--- config.mk ---
export PLATFORM = asap7
export DESIGN_NAME = bus_sram_bridge
export DESIGN_NICKNAME = d
export VERILOG_FILES = /design/src/rtl/bus_sram_bridge.sv
export SDC_FILE = /design/constraint.sdc
export NUM_CORES = 1
export LEC_CHECK = 0
export BUFFER_PORTS_ARGS = -buffer_cell BUFx2_ASAP7_75t_R
export CAP_MARGIN = 30
export CORE_UTILIZATION = 30
export CORNER = TC
export CTS_BUF_LIST = BUFx16f_ASAP7_75t_R
export CTS_CLUSTER_DIAMETER = 30
export DETAILED_ROUTE_END_ITERATION = 7
export HOLD_SLACK_MARGIN = 6.0
export PLACE_DENSITY_LB_ADDON = 0.08
export SLEW_MARGIN = 15
export SYNTH_ARGS = -nofsm -noshare
export SYNTH_HDL_FRONTEND = slang
export SYNTH_SLANG_ARGS = --single-unit
export TNS_END_PERCENT = 30
--- constraint.sdc ---
# times in ps, capacitances in fF
create_clock -name clk -period 420 [get_ports clk]
set_input_delay 84 -clock clk [delete_from_list [all_inputs] [get_ports clk]]
set_output_delay 84 -clock clk [all_outputs]
set_load 3 [all_outputs]
--- src/rtl/bus_sram_bridge.sv ---
// Word-bus slave that turns single/burst (1-15 beat) read and write requests
// into accesses on a synchronous single-port 32-bit SRAM, one transaction at a time.
package bus_sram_pkg;

    typedef struct packed {
        logic        awvalid;
        logic [31:0] waddr;
        logic [3:0]  wlen;
        logic        wlast;
        logic        wvalid;
        logic [31:0] wdata;
        logic [3:0]  wstrb;
        logic        bready;
        logic        arvalid;
        logic [31:0] araddr;
        logic [3:0]  rlen;
        logic        rready;
    } bus_query_req_t;

    // rready here is the read-address accept back to the master.
    typedef struct packed {
        logic        awready;
        logic        wready;
        logic        bvalid;
        logic        rready;
        logic        rvalid;
        logic [31:0] rdata;
        logic        rlast;
    } bus_query_resp_t;

endpackage

module bus_sram_bridge
    import bus_sram_pkg::*;
#(
    parameter int ADDR_WIDTH = 20
) (
    input  logic                  clk,
    input  logic                  rst_n,
    input  bus_query_req_t        bus_req,
    output bus_query_resp_t       bus_resp,
    output logic                  sram_en,
    output logic [3:0]            sram_we,
    output logic [ADDR_WIDTH-1:0] sram_addr,
    output logic [31:0]           sram_wdata,
    input  logic [31:0]           sram_rdata
);

    typedef enum logic [2:0] {
        IDLE       = 3'd0,
        WR_DATA    = 3'd1,
        WR_RESP    = 3'd2,
        RD_ISSUE   = 3'd3,
        RD_CAPTURE = 3'd4,
        RD_DATA    = 3'd5
    } state_t;

    state_t                state_q, state_d;
    logic [ADDR_WIDTH-1:0] addr_q, addr_d;
    logic [3:0]            len_q, len_d;
    logic [3:0]            cnt_q, cnt_d;
    logic [31:0]           rdata_q, rdata_d;
    logic                  rlast_q, rlast_d;
    logic                  bvalid_q, rvalid_q;

    logic                  aw_acc_s;
    logic                  ar_acc_s;
    logic                  wr_beat_s;
    logic                  sram_en_s;
    logic [3:0]            sram_we_s;
    logic                  unused_s;

    // Byte-address bits outside the word window and wlast carry no meaning here.
    assign unused_s = ^{bus_req.wlast,
                        bus_req.waddr[31:ADDR_WIDTH+2], bus_req.waddr[1:0],
                        bus_req.araddr[31:ADDR_WIDTH+2], bus_req.araddr[1:0]};

    // Next-state, handshake and SRAM strobe decode.
    always_comb begin
        state_d   = state_q;
        addr_d    = addr_q;
        len_d     = len_q;
        cnt_d     = cnt_q;
        rdata_d   = rdata_q;
        rlast_d   = rlast_q;
        aw_acc_s  = 1'b0;
        ar_acc_s  = 1'b0;
        wr_beat_s = 1'b0;
        sram_en_s = 1'b0;
        sram_we_s = 4'h0;
        case (state_q)
            IDLE: begin
                if (bus_req.awvalid && (bus_req.wlen != 4'd0)) begin
                    aw_acc_s = 1'b1;
                    addr_d   = bus_req.waddr[ADDR_WIDTH+1:2];
                    len_d    = bus_req.wlen;
                    cnt_d    = 4'd0;
                    state_d  = WR_DATA;
                end else if (bus_req.arvalid && (bus_req.rlen != 4'd0)) begin
                    ar_acc_s = 1'b1;
                    addr_d   = bus_req.araddr[ADDR_WIDTH+1:2];
                    len_d    = bus_req.rlen;
                    cnt_d    = 4'd0;
                    state_d  = RD_ISSUE;
                end else begin
                    state_d = IDLE;
                end
            end
            WR_DATA: begin
                if (bus_req.wvalid) begin
                    wr_beat_s = 1'b1;
                    sram_en_s = 1'b1;
                    sram_we_s = bus_req.wstrb;
                    addr_d    = addr_q + ADDR_WIDTH'(1);
                    cnt_d     = cnt_q + 4'd1;
                    // Burst length comes from wlen alone; wlast is ignored.
                    if (cnt_q == (len_q - 4'd1)) begin
                        state_d = WR_RESP;
                    end else begin
                        state_d = WR_DATA;
                    end
                end else begin
                    state_d = WR_DATA;
                end
            end
            WR_RESP: begin
                if (bus_req.bready) begin
                    state_d = IDLE;
                end else begin
                    state_d = WR_RESP;
                end
            end
            RD_ISSUE: begin
                sram_en_s = 1'b1;
                state_d   = RD_CAPTURE;
            end
            RD_CAPTURE: begin
                rdata_d = sram_rdata;
                rlast_d = (cnt_q == (len_q - 4'd1));
                state_d = RD_DATA;
            end
            RD_DATA: begin
                if (bus_req.rready) begin
                    if (rlast_q) begin
                        state_d = IDLE;
                    end else begin
                        addr_d  = addr_q + ADDR_WIDTH'(1);
                        cnt_d   = cnt_q + 4'd1;
                        state_d = RD_ISSUE;
                    end
                end else begin
                    state_d = RD_DATA;
                end
            end
            default: begin
                state_d = IDLE;
            end
        endcase
    end

    // State, burst context and registered response flags.
    always_ff @(posedge clk or negedge rst_n) begin
        if (!rst_n) begin
            state_q  <= IDLE;
            addr_q   <= '0;
            len_q    <= 4'd0;
            cnt_q    <= 4'd0;
            rdata_q  <= 32'h0;
            rlast_q  <= 1'b0;
            bvalid_q <= 1'b0;
            rvalid_q <= 1'b0;
        end else begin
            state_q  <= state_d;
            addr_q   <= addr_d;
            len_q    <= len_d;
            cnt_q    <= cnt_d;
            rdata_q  <= rdata_d;
            rlast_q  <= rlast_d;
            bvalid_q <= (state_d == WR_RESP);
            rvalid_q <= (state_d == RD_DATA);
        end
    end

    assign bus_resp.awready = aw_acc_s;
    assign bus_resp.wready  = wr_beat_s;
    assign bus_resp.bvalid  = bvalid_q;
    assign bus_resp.rready  = ar_acc_s;
    assign bus_resp.rvalid  = rvalid_q;
    assign bus_resp.rdata   = rdata_q;
    assign bus_resp.rlast   = rlast_q;

    // Address and data are forced to zero whenever the SRAM is not enabled.
    assign sram_en    = sram_en_s;
    assign sram_we    = sram_we_s;
    assign sram_addr  = sram_en_s ? addr_q : '0;
    assign sram_wdata = wr_beat_s ? bus_req.wdata : 32'h0;

endmodule

==> metrics.cfg, run 1 <==
[power]
total_power_mw = 1.41
power_density_nw_per_um2 = 16500
power_leakage_nw = 63.0
pwr-share-clk_pct = 17.9
swShare_pct = 42.4
p_seq_share_pct = 28.6
p_int_mw = 0.810
combPwrFrac_pct = 53.5
ir_drop_v = 0.00365
p_sw_mw = 0.596

[timing]
fin_ws_ps = 21.3
setup_violations = 0
tightest_slew_ps = 241
post-route-period-util_pct = 94.9
slew_headroom_pct = 24.8
fmaxAchievable_mhz = 2510
hold_viol = 0
drv_slew = 0
finClkSkew_ps = 3.70
worst_hold_slack_ps = 57.3
min_period_ps = 399
finalSetupTns_ps = 0
rsz0062_at_grt = no

[worst_hold_path]
whs_path_depth = 2
holdCritPathClass = in2reg
hp-start = sram_rdata[1]
holdPathEnd = rdata_q[1]

[clock_tree]
clk_latency_ps = 49
cts_buffers = 9
htreeDepth = 3
cts_buffer_depth = 2
postCtsSetupRepairBufs = 0
cts.sinks = 66
cts_tree = done
clock-root-buffer = BUFx16f
hold_buffers = 0
clkTransAtPathRegs_ps = 12
cts.repair.resized = 0

[logic_synthesis]
ys_seq_area_share_pct = 40.3
synth_common_cells = DFFASRHQNx1 (66), AO21x1 (65), NOR2x1 (58)
yosysWarnings = 1
yosysMostFrequentCell = DFFASRHQNx1
synth_area_um2 = 62.1
yosysTopAreaCell = DFFASRHQNx1
synthTopCellsByArea = DFFASRHQNx1 (40%), AO21x1 (9.2%), NOR2x1 (8.2%)
ys_types = 35
synth.ff_latch_count = 66
netlist.area_leader.share_pct = 40.3
syn_avg_cell_area_um2 = 0.131
netlist_instances = 474
synthFlopType = DFFASRHQNx1
ys_async_sr_fraction_pct = 100

[setup_path]
critPathCaptureType = output port
cp.required_ps = 336
timing_worst_setup_path_type = reg2out
slowest_delay_ps = 72
r2r_slack_ps = 100
crit_chain = INVx1, AND2x2, OAI21x1, NOR2x1, BUFx2
slowest_stage = OAI21x1
r2r_start = state_q[0]
arrival_ps = 315
cp-startpoint = state_q[0]
reg2reg_to = addr_q[10]
r2r_cells = 7
worstSetupStartpointType = flip-flop
path_max_fanout = 21

[routing]
wl_per_cell_um = 1.92
ant_nets = 0
drc = 0
wl_um = 1630
viasPerCell = 6.17
first_iter_violations = 198
drtPass1Iterations = 3
vias = 5222

[grt]
grt_max_degree = 67
grt_pass1_wl_um = 2520
grt.total_usage_pct = 7.34
grt_pass1_vias = 5042
grt-ovfl-total = 0

[placed_design]
gp_congestion = 0.544
dpl-instance-area_um2 = 81.7
post-place-ws_ps = 46.6
portBuffers = 217
dp_cells = 830
place_hpwl_um = 1250

[cells_and_area]
fillCellCount = 1098
final_cell_area_um2 = 85.3
layout.cells.non_filler = 846
fin_util_pct = 42.4
diodes = 0
layout-drive-gt1-share_pct = 44.2
regArea_um2 = 25.0
fin_nets = 885
multiInputGateArea_um2 = 31.6
synthToLayoutAreaGrowth_pct = 37.3

[floorplan]
ios = 243
dieHeight_um = 16.4
initial_core_util_pct = 30.9
fp.dieArea_um2 = 268
rows = 52
die_w_um = 16.4
coreArea_um2 = 201

[run_status]
outcome = completed

[flow_run]
max_cap_viol_count = 0

==> worst max-delay path: cells and delay by family (launching register included) <==
family / cells / cell delay (ps)
compound gates: 1 / 72
flops: 1 / 60
buf+inv: 2 / 62
simple gates: 2 / 57
==> power by group through the flow <==
stage	Sequential [mW]	Combinational (mW)	Clock (mW)
finish	0.402	0.752	0.252
global route	0.410	0.792	0.264
CTS	0.403	0.760	0.257
detailed placement	0.406	0.758	0
global placement	0.406	0.754	0
floorplan	0.384	0.609	0
==> worst max path at each step <==
stage / endpoint / slack (ps) / depth (start not counted)
after floorplan: sram_wdata[15] / 74 / 7
after global placement: sram_addr[17] / 50 / 4
after detailed placement: sram_addr[10] / 47 / 4
after CTS: sram_addr[10] / 19 / 5
after global routing: sram_addr[14] / 6 / 5
final: sram_addr[18] / 21 / 5
==> layout make-up <==
type / count / area share (%)
flip-flops and latches: 66 / 29.3
inverters: 53 / 2.72
multi-input cells: 313 / 37.0
well taps: 104 / 3.56
tie cells: 66 / 3.39
clock buffers: 9 / 3.39
clock inverters: 7 / 0.769
repair buffers: 228 / 19.8
==> state kept, by name, indices dropped and copies added (netlist names) <==
| name | cells |
|---|---|
| rdata_q | 32 |
| addr_q | 20 |
| cnt_q | 4 |
| len_q | 4 |
| state_q | 3 |
| bvalid_q | 1 |
| rlast_q | 1 |
| rvalid_q | 1 |
==> layout by cell type (no fill, tap or decap), types with 7 or more instances in the layout <==
cell type / n
DFFASRHQNx1: 66
AO21x1: 65
BUFx16f: 9
BUFx2: 217
TIEHIx1: 66
AOI22x1: 10
OR3x1: 10
AND3x1: 26
INVx1: 53
OR2x2: 7
OA21x2: 12
NOR2x1: 58
AOI21x1: 9
AND2x2: 46
BUFx3: 9
OAI21x1: 13
OR4x1: 7
OA211x2: 7
==> per-layer routing <==
metal | vias up | part of all wire, % | track usage (%) | routed length, um
M2 | 2718 | 39 | 16.2 | 635
M7 | - | 0 | 0 | 0
M5 | 0 | 8.3 | 3.80 | 135
M6 | 0 | 0 | 0 | 0
M1 | 2051 | - | - | -
M4 | 144 | 10 | 3.75 | 162
M3 | 309 | 43 | 12.7 | 694
==> cell families (layout without fill, tap and decap cells) <==
logic type | Yosys count | count (layout) | synth area share (%)
and+or+nand+nor | 165 | 165 | 23.7
AOI/OAI and AO/OA | 142 | 142 | 25.6
buffers and inverters | 94 | 297 | 8.78
DFF | 66 | 66 | 40.3
xor gates and xnor gates | 6 | 6 | 1.55
other | 1 | 66 | 0.0705
No activity file was read; power rests on OpenSTA's default activity.
==> inputs of run 2 (changes only) <==
--- a/config.mk
+++ b/config.mk
@@ -13,7 +13,7 @@
 export CTS_CLUSTER_DIAMETER = 30
 export DETAILED_ROUTE_END_ITERATION = 7
 export HOLD_SLACK_MARGIN = 6.0
-export PLACE_DENSITY_LB_ADDON = 0.08
+export PLACE_DENSITY = 0.6
 export SLEW_MARGIN = 15
 export SYNTH_ARGS = -nofsm -noshare
 export SYNTH_HDL_FRONTEND = slang
==> run 2 against run 1 <==
Sequential share of layout area is essentially flat. Final cell count is 0.12% higher. Sequential power increased by 1%. Sequential cell count is the same.
==> metrics.cfg, run 2 (synthesis gave the netlist of run 1 again) <==
[run_status]
outcome = completed  ; unchanged

[timing]
drv_slew = 0  ; unchanged
tightest_slew_ps = 162  ; was 241 ps
hold_viol = 0  ; unchanged
slew_headroom_pct = 49.5  ; was 24.8%
rsz0062_at_grt = no  ; unchanged
post-route-period-util_pct = 96.7  ; was 94.9%
fmaxAchievable_mhz = 2460  ; was 2510 MHz
setup_violations = 0  ; unchanged
min_period_ps = 406  ; was 399 ps
finalSetupTns_ps = 0  ; unchanged
finClkSkew_ps = 3.16  ; was 3.70 ps

[clock_tree]
cts.sinks = 66  ; unchanged
clk_latency_ps = 48  ; was 49 ps
cts.repair.resized = 0  ; unchanged
postCtsSetupRepairBufs = 0  ; unchanged
clkTransAtPathRegs_ps = 10  ; was 12 ps
cts_buffer_depth = 2  ; unchanged
htreeDepth = 3  ; unchanged
cts_buffers = 9  ; unchanged
cts_tree = done  ; unchanged
hold_buffers = 0  ; unchanged
clock-root-buffer = BUFx16f  ; unchanged

[routing]
drc = 0  ; unchanged
first_iter_violations = 147  ; was 198
drtPass1Iterations = 4  ; was 3
wl_per_cell_um = 1.95  ; was 1.92 um
wl_m3_um = 708  ; was 694 um
wl_um = 1650  ; was 1630 um
dr_wl_m4_um = 217  ; was 162 um
viasPerCell = 6.29  ; was 6.17
vias = 5329  ; was 5222
ant_nets = 0  ; unchanged
drt-m2-wl_um = 623  ; was 635 um

[setup_path]
critPathCaptureType = output port  ; unchanged
path_max_fanout = 13  ; was 21
cp.required_ps = 336  ; about the same
arrival_ps = 322  ; was 315 ps
reg2reg_to = addr_q[8]  ; was addr_q[10]
worstSetupStartpointType = flip-flop  ; unchanged
timing_worst_setup_path_type = reg2out  ; unchanged
r2r_cells = 7  ; unchanged
r2r_slack_ps = 52  ; was 100 ps
r2r_start = state_q[0]  ; unchanged

[cells_and_area]
synthToLayoutAreaGrowth_pct = 37.2  ; was 37.3%
diodes = 0  ; unchanged
final_common_cell = BUFx2  ; unchanged
layout.cells.non_filler = 847  ; was 846
fin_nets = 887  ; was 885
largest_register_ffs = 32  ; unchanged
final_cell_mix = BUFx2 (217), DFFASRHQNx1 (66), TIEHIx1 (66)  ; unchanged
layout-drive-gt1-share_pct = 44.3  ; was 44.2%
reg_top3 = rdata_q x32, addr_q x20  ; unchanged
largest-register = rdata_q  ; unchanged

[worst_hold_path]
holdPathEnd = rdata_q[30]  ; was rdata_q[1]
holdCritPathClass = in2reg  ; unchanged
whs_path_depth = 2  ; unchanged
hp-start = sram_rdata[30]  ; was sram_rdata[1]

[grt]
grt_max_degree = 67  ; unchanged
grt-ovfl-total = 0  ; unchanged
grt_pass1_vias = 5204  ; was 5042
grt_pass1_wl_um = 2580  ; was 2520 um
grt.total_usage_pct = 7.50  ; was 7.34%

[power]
ir_drop_v = 0.00343  ; was 0.00365 V
power_density_nw_per_um2 = 16400  ; was 16500 nW/um^2
power_leakage_nw = 62.8  ; was 63.0 nW
total_power_mw = 1.40  ; was 1.41 mW

[placed_design]
portBuffers = 217  ; unchanged
place_hpwl_um = 1330  ; was 1250 um
gp_congestion = 0.583  ; was 0.544
dp_cells = 832  ; was 830

[flow_run]
max_cap_viol_count = 0  ; unchanged

[floorplan]
dieHeight_um = 16.4  ; unchanged
fp.dieArea_um2 = 268  ; unchanged
coreArea_um2 = 201  ; unchanged
ios = 243  ; unchanged
initial_core_util_pct = 30.9  ; unchanged
rows = 52  ; unchanged
die_w_um = 16.4  ; unchanged

run 2: worst max-delay path by stage:
stage | from | cells after the start | slack [ps] | to
after floorplan | state_q[0] | 7 | 74 | sram_wdata[15]
after global placement | state_q[0] | 7 | 59 | addr_q[7]
after detailed placement | state_q[0] | 7 | 53 | addr_q[7]
after CTS | state_q[1] | 5 | 13 | sram_addr[6]
after global routing | state_q[1] | 5 | 4 | sram_addr[1]
final | state_q[1] | 5 | 14 | sram_addr[0]
run 2: area by class of cell:
type | instances | area [um^2]
Sequential cell | 66 | 25.0
Clock buffer | 9 | 2.89
Multi-Input combinational cell | 313 | 31.6
Tap cell | 104 | 3.03
Timing Repair Buffer | 230 | 17.1
Fill cell | 1035 | 116
Tie cell | 66 | 2.89
Inverter | 53 | 2.32
Clock inverter | 6 | 0.423
run 2: stage by stage:
| stage | hold slack [ps] | utilization, % | setup WS (ps) | instance area (um^2) |
|---|---|---|---|---|
| after global placement | 62.6 | 40.8 | 58.6 | 81.9 |
| final | 58.3 | 42.4 | 14.1 | 85.2 |
| after CTS | 56.5 | 42.4 | 12.7 | 85.2 |
| after detailed placement | 64.0 | 40.8 | 52.8 | 81.9 |
| after floorplan | 59.6 | - | 73.6 | 64.9 |
| after global routing | 57.1 | 42.4 | 4.36 | 85.2 |
run 2: layer usage:
layer | global-route usage, % | part of all wire, % | vias to the layer above
M1 | - | - | 2054
M2 | 17.2 | 38 | 2755
M3 | 13.3 | 43 | 396
M4 | 3.40 | 13 | 124
M5 | 3.20 | 6.2 | 0
M6 | 0 | 0 | 0
M7 | 0 | 0 | -
run 2: power breakdown:
part / leakage, nW / internal (mW) / switching (mW) / total (mW)
registers: 11.3 / 0.307 / 0.0991 / 0.406
clock network: 5.04 / 0.151 / 0.0859 / 0.237
logic: 46.5 / 0.350 / 0.406 / 0.756
total: 62.8 / 0.809 / 0.591 / 1.40
run 2: critical path: stages, from the launching register on:
cell         delay, ps
DFFASRHQNx1         87
INVx1               34
OAI21x1             60
BUFx6f              43
NOR2x1              14
BUFx2               29
==> inputs of run 3 (changes only) <==
--- a/config.mk
+++ b/config.mk
@@ -5,15 +5,19 @@
 export SDC_FILE = /design/constraint.sdc
 export NUM_CORES = 1
 export LEC_CHECK = 0
+export ABC_AREA = 0
 export BUFFER_PORTS_ARGS = -buffer_cell BUFx2_ASAP7_75t_R
 export CAP_MARGIN = 30
-export CORE_UTILIZATION = 30
+export CELL_PAD_IN_SITES_DETAIL_PLACEMENT = 1
+export CELL_PAD_IN_SITES_GLOBAL_PLACEMENT = 2
+export CORE_UTILIZATION = 28
 export CORNER = TC
 export CTS_BUF_LIST = BUFx16f_ASAP7_75t_R
 export CTS_CLUSTER_DIAMETER = 30
 export DETAILED_ROUTE_END_ITERATION = 7
+export GPL_TIMING_DRIVEN = 0
 export HOLD_SLACK_MARGIN = 6.0
-export PLACE_DENSITY = 0.6
+export PLACE_DENSITY = 0.85
 export SLEW_MARGIN = 15
 export SYNTH_ARGS = -nofsm -noshare
 export SYNTH_HDL_FRONTEND = slang
==> run 3 against run 2 <==
Critical path depth is 2 higher. Clock skew is 0.57 ps higher. Worst hold slack worse by 9.5 ps. Largest power group unchanged. Utilization is 1.7 points lower.
==> metrics.cfg, run 3 (synthesis gave the netlist of run 1 again) <==
[run_status]
outcome = completed  ; unchanged

[cells_and_area]
reg_top3 = rdata_q x32, addr_q x20  ; unchanged
final_common_cell = BUFx2  ; unchanged
layout.cells.non_filler = 880  ; was 847
fillCellCount = 1450  ; was 1035
synthToLayoutAreaGrowth_pct = 42.0  ; was 37.2%
final_cell_mix = BUFx2 (251), DFFASRHQNx1 (66), TIEHIx1 (66)  ; was BUFx2 (217), DFFASRHQNx1 (66), TIEHIx1 (66)
fin_nets = 915  ; was 887
largest_register_ffs = 32  ; unchanged
diodes = 0  ; unchanged
layout-drive-gt1-share_pct = 46.5  ; was 44.3%
largest-register = rdata_q  ; unchanged

[routing]
wl_um = 1910  ; was 1650 um
ant_nets = 0  ; unchanged
first_iter_violations = 82  ; was 147
wl_per_cell_um = 2.17  ; was 1.95 um
viasPerCell = 6.32  ; was 6.29
drc = 0  ; unchanged
drt-m2-wl_um = 726  ; was 623 um
drtPass1Iterations = 3  ; was 4
dr_wl_m4_um = 194  ; was 217 um
wl_m3_um = 871  ; was 708 um
vias = 5564  ; was 5329

[floorplan]
ios = 243  ; unchanged
die_w_um = 16.9  ; was 16.4 um
fp.dieArea_um2 = 285  ; was 268 um^2
coreArea_um2 = 217  ; was 201 um^2
initial_core_util_pct = 28.7  ; was 30.9%
dieHeight_um = 16.9  ; was 16.4 um
rows = 54  ; was 52

[setup_path]
worstSetupStartpointType = flip-flop  ; unchanged
arrival_ps = 315  ; was 322 ps
cp.required_ps = 336  ; about the same
r2r_start = addr_q[0]  ; was state_q[0]
path_max_fanout = 19  ; was 13
reg2reg_to = addr_q[17]  ; was addr_q[8]
r2r_slack_ps = 112  ; was 52 ps
critPathCaptureType = output port  ; unchanged
timing_worst_setup_path_type = reg2out  ; unchanged
r2r_cells = 5  ; was 7

[grt]
grt-ovfl-total = 0  ; unchanged
grt_pass1_wl_um = 2930  ; was 2580 um
grt_max_degree = 25  ; was 67
grt_pass1_vias = 5619  ; was 5204
grt.total_usage_pct = 8.05  ; was 7.50%

[flow_run]
max_cap_viol_count = 0  ; unchanged

[timing]
setup_violations = 0  ; unchanged
post-route-period-util_pct = 95.1  ; was 96.7%
finalSetupTns_ps = 0  ; unchanged
drv_slew = 0  ; unchanged
worst_hold_slack_ps = 48.9  ; was 58.3 ps
slew_headroom_pct = 67.3  ; was 49.5%
hold_viol = 0  ; unchanged
min_period_ps = 399  ; was 406 ps
rsz0062_at_grt = no  ; unchanged
finClkSkew_ps = 3.73  ; was 3.16 ps
fmaxAchievable_mhz = 2500  ; was 2460 MHz
tightest_slew_ps = 105  ; was 162 ps

[clock_tree]
cts_buffers = 9  ; unchanged
hold_buffers = 0  ; unchanged
clk_latency_ps = 48  ; about the same
clkTransAtPathRegs_ps = 12  ; was 10 ps
cts_tree = done  ; unchanged
htreeDepth = 3  ; unchanged
clock-root-buffer = BUFx16f  ; unchanged
cts_buffer_depth = 2  ; unchanged
cts.sinks = 66  ; unchanged

[power]
combPwrFrac_pct = 55.7  ; was 54.0%
swShare_pct = 42.7  ; was 42.2%
power_density_nw_per_um2 = 16500  ; was 16400 nW/um^2
power_leakage_nw = 66.4  ; was 62.8 nW
pwr-share-clk_pct = 17.2  ; was 17.0%
total_power_mw = 1.45  ; was 1.40 mW
ir_drop_v = 0.00395  ; was 0.00343 V
p_seq_share_pct = 27.0  ; was 29.0%
p_int_mw = 0.834  ; was 0.809 mW
p_sw_mw = 0.621  ; was 0.591 mW

[worst_hold_path]
holdCritPathClass = in2async  ; was in2reg

[placed_design]
dp_cells = 865  ; was 832
portBuffers = 216  ; was 217
gp_congestion = 0.579  ; was 0.583
place_hpwl_um = 1590  ; was 1330 um

## run 3: final cells by class
type	count	area [um^2]	area share, %
buffer	40	3.08	3.49
clock buffer	9	2.89	3.27
clock inverter	7	0.860	0.976
inverter	53	2.33	2.65
multi-input combinational	313	31.6	35.8
sequential	66	25.0	28.4
tap	108	3.15	3.57
tie	66	2.89	3.27
timing repair buffer	218	16.4	18.6
## run 3: through the flow
| stage | util (%) | setup WS, ps | cell area (um^2) |
|---|---|---|---|
| 3_3_place_gp | 38.7 | 31.7 | 83.8 |
| 5_1_grt | 40.7 | 9.98 | 88.2 |
| 6_report | 40.7 | 20.6 | 88.2 |
| 3_5_place_dp | 39.0 | 28.1 | 84.5 |
| 4_1_cts | 40.7 | 7.53 | 88.2 |
| 2_1_floorplan | - | 73.6 | 64.9 |
## run 3: repair_timing
item                       4_1_cts  5_1_grt
resized for setup                1        1
setup endpoints to repair       10       17
setup buffers                    0        0
pin swaps                        0        0
## run 3: power groups by stage
stage	registers [mW]	logic [mW]	clock network (mW)
3_5_place_dp	0.397	0.815	0
2_1_floorplan	0.384	0.609	0
3_3_place_gp	0.394	0.802	0
5_1_grt	0.401	0.850	0.260
4_1_cts	0.395	0.816	0.253
6_report	0.393	0.811	0.251
## run 3: worst max path at each step
| stage | startpoint | to | slack, ps |
|---|---|---|---|
| 6_report | state_q[0] | sram_wdata[23] | 21 |
| 5_1_grt | state_q[0] | sram_wdata[23] | 10 |
| 4_1_cts | state_q[0] | sram_wdata[23] | 8 |
| 3_5_place_dp | state_q[0] | sram_wdata[23] | 28 |
| 3_3_place_gp | state_q[0] | sram_wdata[24] | 32 |
| 2_1_floorplan | state_q[0] | sram_wdata[15] | 74 |
## run 3: routing by layer
metal,track usage (%),up-vias,share of wire [%]
M1,-,2111,-
M2,17.9,2931,38
M3,15.4,385,46
M4,2.73,135,10
M5,3.47,2,6.1
M6,0,0,0
M7,0,-,0
## run 3: worst max-delay path: stages (launching register included)
cell         delay (ps)
DFFASRHQNx1          53
BUFx2                33
INVx2                21
AND2x2               33
AND3x1               34
BUFx3                36
AND2x2               28
BUFx2                23
